## config.mk

```make
export PLATFORM = asap7
export DESIGN_NAME = alu_seq
export DESIGN_NICKNAME = d
export VERILOG_FILES = /design/src/rtl/alu_seq_pkg.sv /design/src/rtl/alu_seq.sv
export SDC_FILE = /design/constraint.sdc
export NUM_CORES = 1
export LEC_CHECK = 0
export BUFFER_PORTS_ARGS = -buffer_cell BUFx3_ASAP7_75t_R
export CAP_MARGIN = 20
export CORE_UTILIZATION = 30
export CORNER = WC
export DETAILED_ROUTE_END_ITERATION = 10
export MAX_ROUTING_LAYER = M5
export PLACE_DENSITY_LB_ADDON = 0.1
export SETUP_SLACK_MARGIN = 10.0
export SLEW_MARGIN = 0
export SYNTH_ARGS = -nofsm -noshare
export SYNTH_HDL_FRONTEND = slang
export SYNTH_SLANG_ARGS = --single-unit
```

## constraint.sdc

```tcl
# times in ps, capacitances in fF
create_clock -name clk -period 731 [get_ports clk]
set_clock_uncertainty 15 [all_clocks]
set_input_delay 36.55 -clock clk [delete_from_list [all_inputs] [get_ports clk]]
set_output_delay 36.55 -clock clk [all_outputs]
set_load 0.5 [all_outputs]
```

## src/rtl/alu_seq_pkg.sv

```systemverilog
// Shared definitions for alu_seq: byte-ALU op codes and sequencer state.
package alu_seq_pkg;

  localparam logic [2:0] ADD   = 3'b000;
  localparam logic [2:0] SUB   = 3'b001;
  localparam logic [2:0] SUBA  = 3'b010;
  localparam logic [2:0] OR    = 3'b011;
  localparam logic [2:0] AND   = 3'b100;
  localparam logic [2:0] NOTAB = 3'b101;
  localparam logic [2:0] XOR   = 3'b110;
  localparam logic [2:0] XNOR  = 3'b111;

  typedef enum logic [1:0] {IDLE, RUN, DONE} state_t;

  function automatic logic op_is_arith(input logic [2:0] op);
    return (op == ADD) || (op == SUB) || (op == SUBA);
  endfunction

endpackage

```

## src/rtl/alu_seq.sv

```systemverilog
// Byte-serial sequencer driving an external 8-bit ALU over NBYTES-wide operands.
// Optional ALU_SEQ_FLAGS_EN adds registered res_zero / res_neg outputs.
module alu_seq
  import alu_seq_pkg::*;
#(
  parameter int NBYTES = 4
) (
  input  logic                clk,
  input  logic                rst_n,
  input  logic                req_valid,
  output logic                req_ready,
  input  logic [2:0]          req_op,
  input  logic [8*NBYTES-1:0] req_a,
  input  logic [8*NBYTES-1:0] req_b,
  input  logic                req_cin,
  output logic [0:2]          alu_oper,
  output logic [8:1]          alu_a,
  output logic [8:1]          alu_b,
  output logic                alu_c_in,
  input  logic [8:1]          alu_sum,
  input  logic                alu_c_out,
  output logic                res_valid,
  input  logic                res_ready,
  output logic [8*NBYTES-1:0] res,
  output logic                res_c_out
`ifdef ALU_SEQ_FLAGS_EN
  ,
  output logic                res_zero,
  output logic                res_neg
`endif
);

  localparam int W  = 8*NBYTES;
  localparam int CW = $clog2(NBYTES);
  localparam logic [CW-1:0] LAST = CW'(NBYTES-1);

  state_t        state;
  logic [CW-1:0] cnt;
  logic [2:0]    op_q;
  logic [W-1:0]  a_q, b_q;
  logic          cin_q;
  logic          carry_q;
  logic [W-1:0]  res_nxt;
  logic          run;

  assign run       = (state == RUN);
  assign req_ready = (state == IDLE);
  assign res_valid = (state == DONE);

  // ALU port drive; forced to zero whenever the sequencer is not running.
  always_comb begin
    alu_oper = '0;
    alu_a    = '0;
    alu_b    = '0;
    alu_c_in = 1'b0;
    if (run) begin
      alu_oper = op_q;
      alu_a    = a_q[cnt*8 +: 8];
      alu_b    = b_q[cnt*8 +: 8];
      if (cnt == '0)
        alu_c_in = op_is_arith(op_q) & cin_q;
      else if ((op_q == ADD) || (op_q == SUB))
        alu_c_in = carry_q;
      else if (op_q == SUBA)
        // the ALU inverts c_in for this op, so hand back the inverted carry
        alu_c_in = ~carry_q;
    end
  end

  always_comb begin
    res_nxt               = res;
    res_nxt[cnt*8 +: 8]   = alu_sum;
  end

  always_ff @(posedge clk or negedge rst_n) begin
    if (!rst_n) begin
      state     <= IDLE;
      cnt       <= '0;
      op_q      <= '0;
      a_q       <= '0;
      b_q       <= '0;
      cin_q     <= 1'b0;
      carry_q   <= 1'b0;
      res       <= '0;
      res_c_out <= 1'b0;
`ifdef ALU_SEQ_FLAGS_EN
      res_zero  <= 1'b0;
      res_neg   <= 1'b0;
`endif
    end else begin
      case (state)
        IDLE: begin
          if (req_valid) begin
            op_q  <= req_op;
            a_q   <= req_a;
            b_q   <= req_b;
            cin_q <= req_cin;
            cnt   <= '0;
            state <= RUN;
          end
        end
        RUN: begin
          res     <= res_nxt;
          carry_q <= alu_c_out;
          cnt     <= cnt + 1'b1;
          if (cnt == LAST) begin
            cnt       <= '0;
            res_c_out <= op_is_arith(op_q) & alu_c_out;
`ifdef ALU_SEQ_FLAGS_EN
            res_zero  <= (res_nxt == '0);
            res_neg   <= res_nxt[W-1];
`endif
            state     <= DONE;
          end
        end
        DONE: begin
          if (res_ready)
            state <= IDLE;
        end
        default: state <= IDLE;
      endcase
    end
  end

endmodule

```

==> flow_summary_export.csv <==
group,metric,value,unit
run_status,status,"finished, final reports clean",
synth,synth_top_area_share,0.522,
worst_hold_path,holdPathStages,4,
synth,yosysWarnings,1,
route,m3_length,863,um
timing,setup_slack,162,ps
floorplanning,die_area,325,sq um
layout,final_nets,1071,
layout,mostFrequentLayoutCell,"BUFx2",
route,route.detailed.drc,0,
synth,synth_comb_area_leader,"compound AO/OA/AOI/OAI gates",
route,wl_m2,789,um
route,dr_total_vias,6228,
route,viasPerCell,5.60,
cts,clockRootBuffer,"BUFx4",
global_route,grt_pass1_vias,6014,
synth,synth-xor-area-share,0,
pwr,p_leak,1.10,uW
floorplanning,start_util,0.303,
synth,yosys.area_share.adder,0,
timing,post-route-period-util,0.778,
placement,portBuffers,135,
floorplanning,die_h,18.0,um
worst_setup_path,crit_required,679,ps
synth,yosys.area_share.simple,0.180,
global_route,grt_first_pass_wirelength,2.88,mm
worst_setup_path,r2r-end,"res[6]",
synth,synth_flop_cell,"DFFASRHQNx1",
layout,syn_to_final_growth,46.2,%
worst_setup_path,start_kind,"flop",
worst_setup_path,reg2reg_depth,6,
timing,final-setup-viol-count,0,
floorplanning,core_area,255,sq um
cts,path_clk_slew,46,ps
synth,synthArstFlopShare,1.00,
route,wl_m4,118,um
floorplanning,die_width,18.0,um
timing,tns,0,ps
pwr,irDropWorstVdd,2.57,mV
placement,hpwl,1.20,mm
synth,synth_cells,529,
worst_setup_path,path_class,"flop to output port",
worst_setup_path,cp_max_fo,19,
route,drt_iter0_markers,101,
cts,clk_path_buf_depth,2,
synth,synth.top_cells.by_area,"DFFASRHQNx1 (52%), NOR2x1 (10%), AO21x1 (9.9%)",
timing,tightest_slew,295,ps
worst_hold_path,hold_start,"alu_sum[5]",
worst_setup_path,reg2reg_from,"cnt[0]",
worst_setup_path,reg2reg_slack,224,ps
synth,ys_types,25,
job,drv_cap,0,
floorplanning,rows,59,
worst_hold_path,holdPathEnd,"res[4]",
global_route,grt_max_degree,87,
cts,ctsHoldBuffers,177,
synth,syn_area,77.0,sq um
route,routed_wl,1.84,mm
synth,post_synth.cell_area_avg,0.146,sq um
worst_setup_path,arrival,517,ps
timing,max_freq,1760,MHz
cts,tritoncts,"done",
synth,synth_area_leader_cell,"DFFASRHQNx1",
cts,cts.sinks,106,
cts,post_cts_resized,0,
timing,hold_viol,0,
worst_setup_path,crit_path_end_kind,"output port",
layout,antenna_cells,0,
cts,cts-htree-levels,3,
synth,ys_ff_latch,106,
global_route,globalRouteTotalUtil,0.0891,
worst_hold_path,hp-class,"input port to flop",
timing,layout_min_cycle_time,569,ps
layout,drive_gt1_frac,0.479,
layout,final_util,0.442,
placement,gp_congestion,0.571,
placement,dp_slack,237,ps
layout,final_cell_mix,"BUFx2 (244), BUFx3 (136), DFFASRHQNx1 (106), TIEHIx1 (106), NOR2x1 (88)",
floorplanning,ios,136,
global_route,grt-ovfl-total,0,
synth,synth-seq-area-share,0.522,
route,drtPass1Iterations,3,
timing,final-max-slew-violation-count,0,
route,wl_per_cell,1.65,um
timing,max_slew_margin,0.0766,
cts,numCtsBuffers,9,
timing,rsz0062_at_grt,"false",
cts,postCtsSetupBuffers,0,
pwr,powerDensity,7140,nW/um^2
route,antenna_left,0,
synth,synth_compound_area_frac,0.200,
cts,clk_latency,97,ps
cell families after synthesis:
kind of cell | Yosys count
AND/OR/NAND/NOR | 157
buffers and inverters | 107
flip-flops | 106
AO/OA/AOI/OAI | 158
other | 1
registers in the layout, indices dropped and copies added (netlist names):
register   flops
a_q           32
b_q           32
carry_q        1
cin_q          1
cnt            2
op_q           3
res           32
res_c_out      1
state          2
per-layer routing:
layer | track usage | share of wire | vias up
M1 | - | - | 2502
M2 | 0.165 | 0.43 | 3391
M3 | 0.132 | 0.47 | 260
M4 | 0.0176 | 0.064 | 75
M5 | 0.0213 | 0.036 | 0
M6 | - | 0 | 0
M7 | - | 0 | -
critical path, stage by stage (launching register included):
cell	delay, ps
DFFASRHQNx1	94
BUFx2	74
INVx1	39
BUFx2	67
OA211x2	77
OA21x2	40
BUFx3	27
cells in the mapped netlist, types with 3 or more instances:
library cell,n
DFFASRHQNx1,106
NOR2x1,88
AO21x1,87
INVx1,66
NAND2x1,54
OA21x2,36
OA211x2,33
BUFx6f,15
BUFx2,13
BUFx3,7
OR3x1,4
AND2x2,3
per-stage QoR:
| step | cell area [sq um] | hold slack (ps) | instances | power [uW] |
|---|---|---|---|---|
| global placement | 93.0 | 55.6 | 855 | 658 |
| floorplan | 81.6 | -6.70 | 634 | 580 |
| global route | 113 | 0.00261 | 1113 | 842 |
| detailed placement | 93.0 | 55.9 | 855 | 660 |
| CTS | 108 | -58.1 | 1048 | 791 |
| finish | 113 | 6.90 | 1113 | 804 |
final cells by class:
class | count | area (sq um)
clock buffers | 12 | 1.50
clock inverters | 4 | 0.379
fillers | 1429 | 142
inverters | 68 | 3.02
multi-input cells | 315 | 29.3
flip-flops and latches | 106 | 40.2
well taps | 118 | 3.44
tie cells | 106 | 4.64
repair buffers | 384 | 30.2
how the worst max path moves through the flow:
stage / slack, ps / end / startpoint
after detailed placement: 237 / res[5] / cnt[0]
after global placement: 246 / res[0] / cnt[0]
final: 162 / alu_b[8] / cnt[1]
after floorplan: 370 / res[14] / cnt[1]
after global routing: 127 / alu_a[8] / cnt[1]
after CTS: 148 / alu_b[8] / cnt[1]
where the power goes:
part | total, uW | internal [uW] | switching (uW) | leakage [uW]
sequential | 287 | 231 | 55.2 | 0.251
clock | 78.7 | 32.6 | 46.0 | 0.0330
combinational | 439 | 263 | 175 | 0.814
No activity file was read; power rests on OpenSTA's default activity.
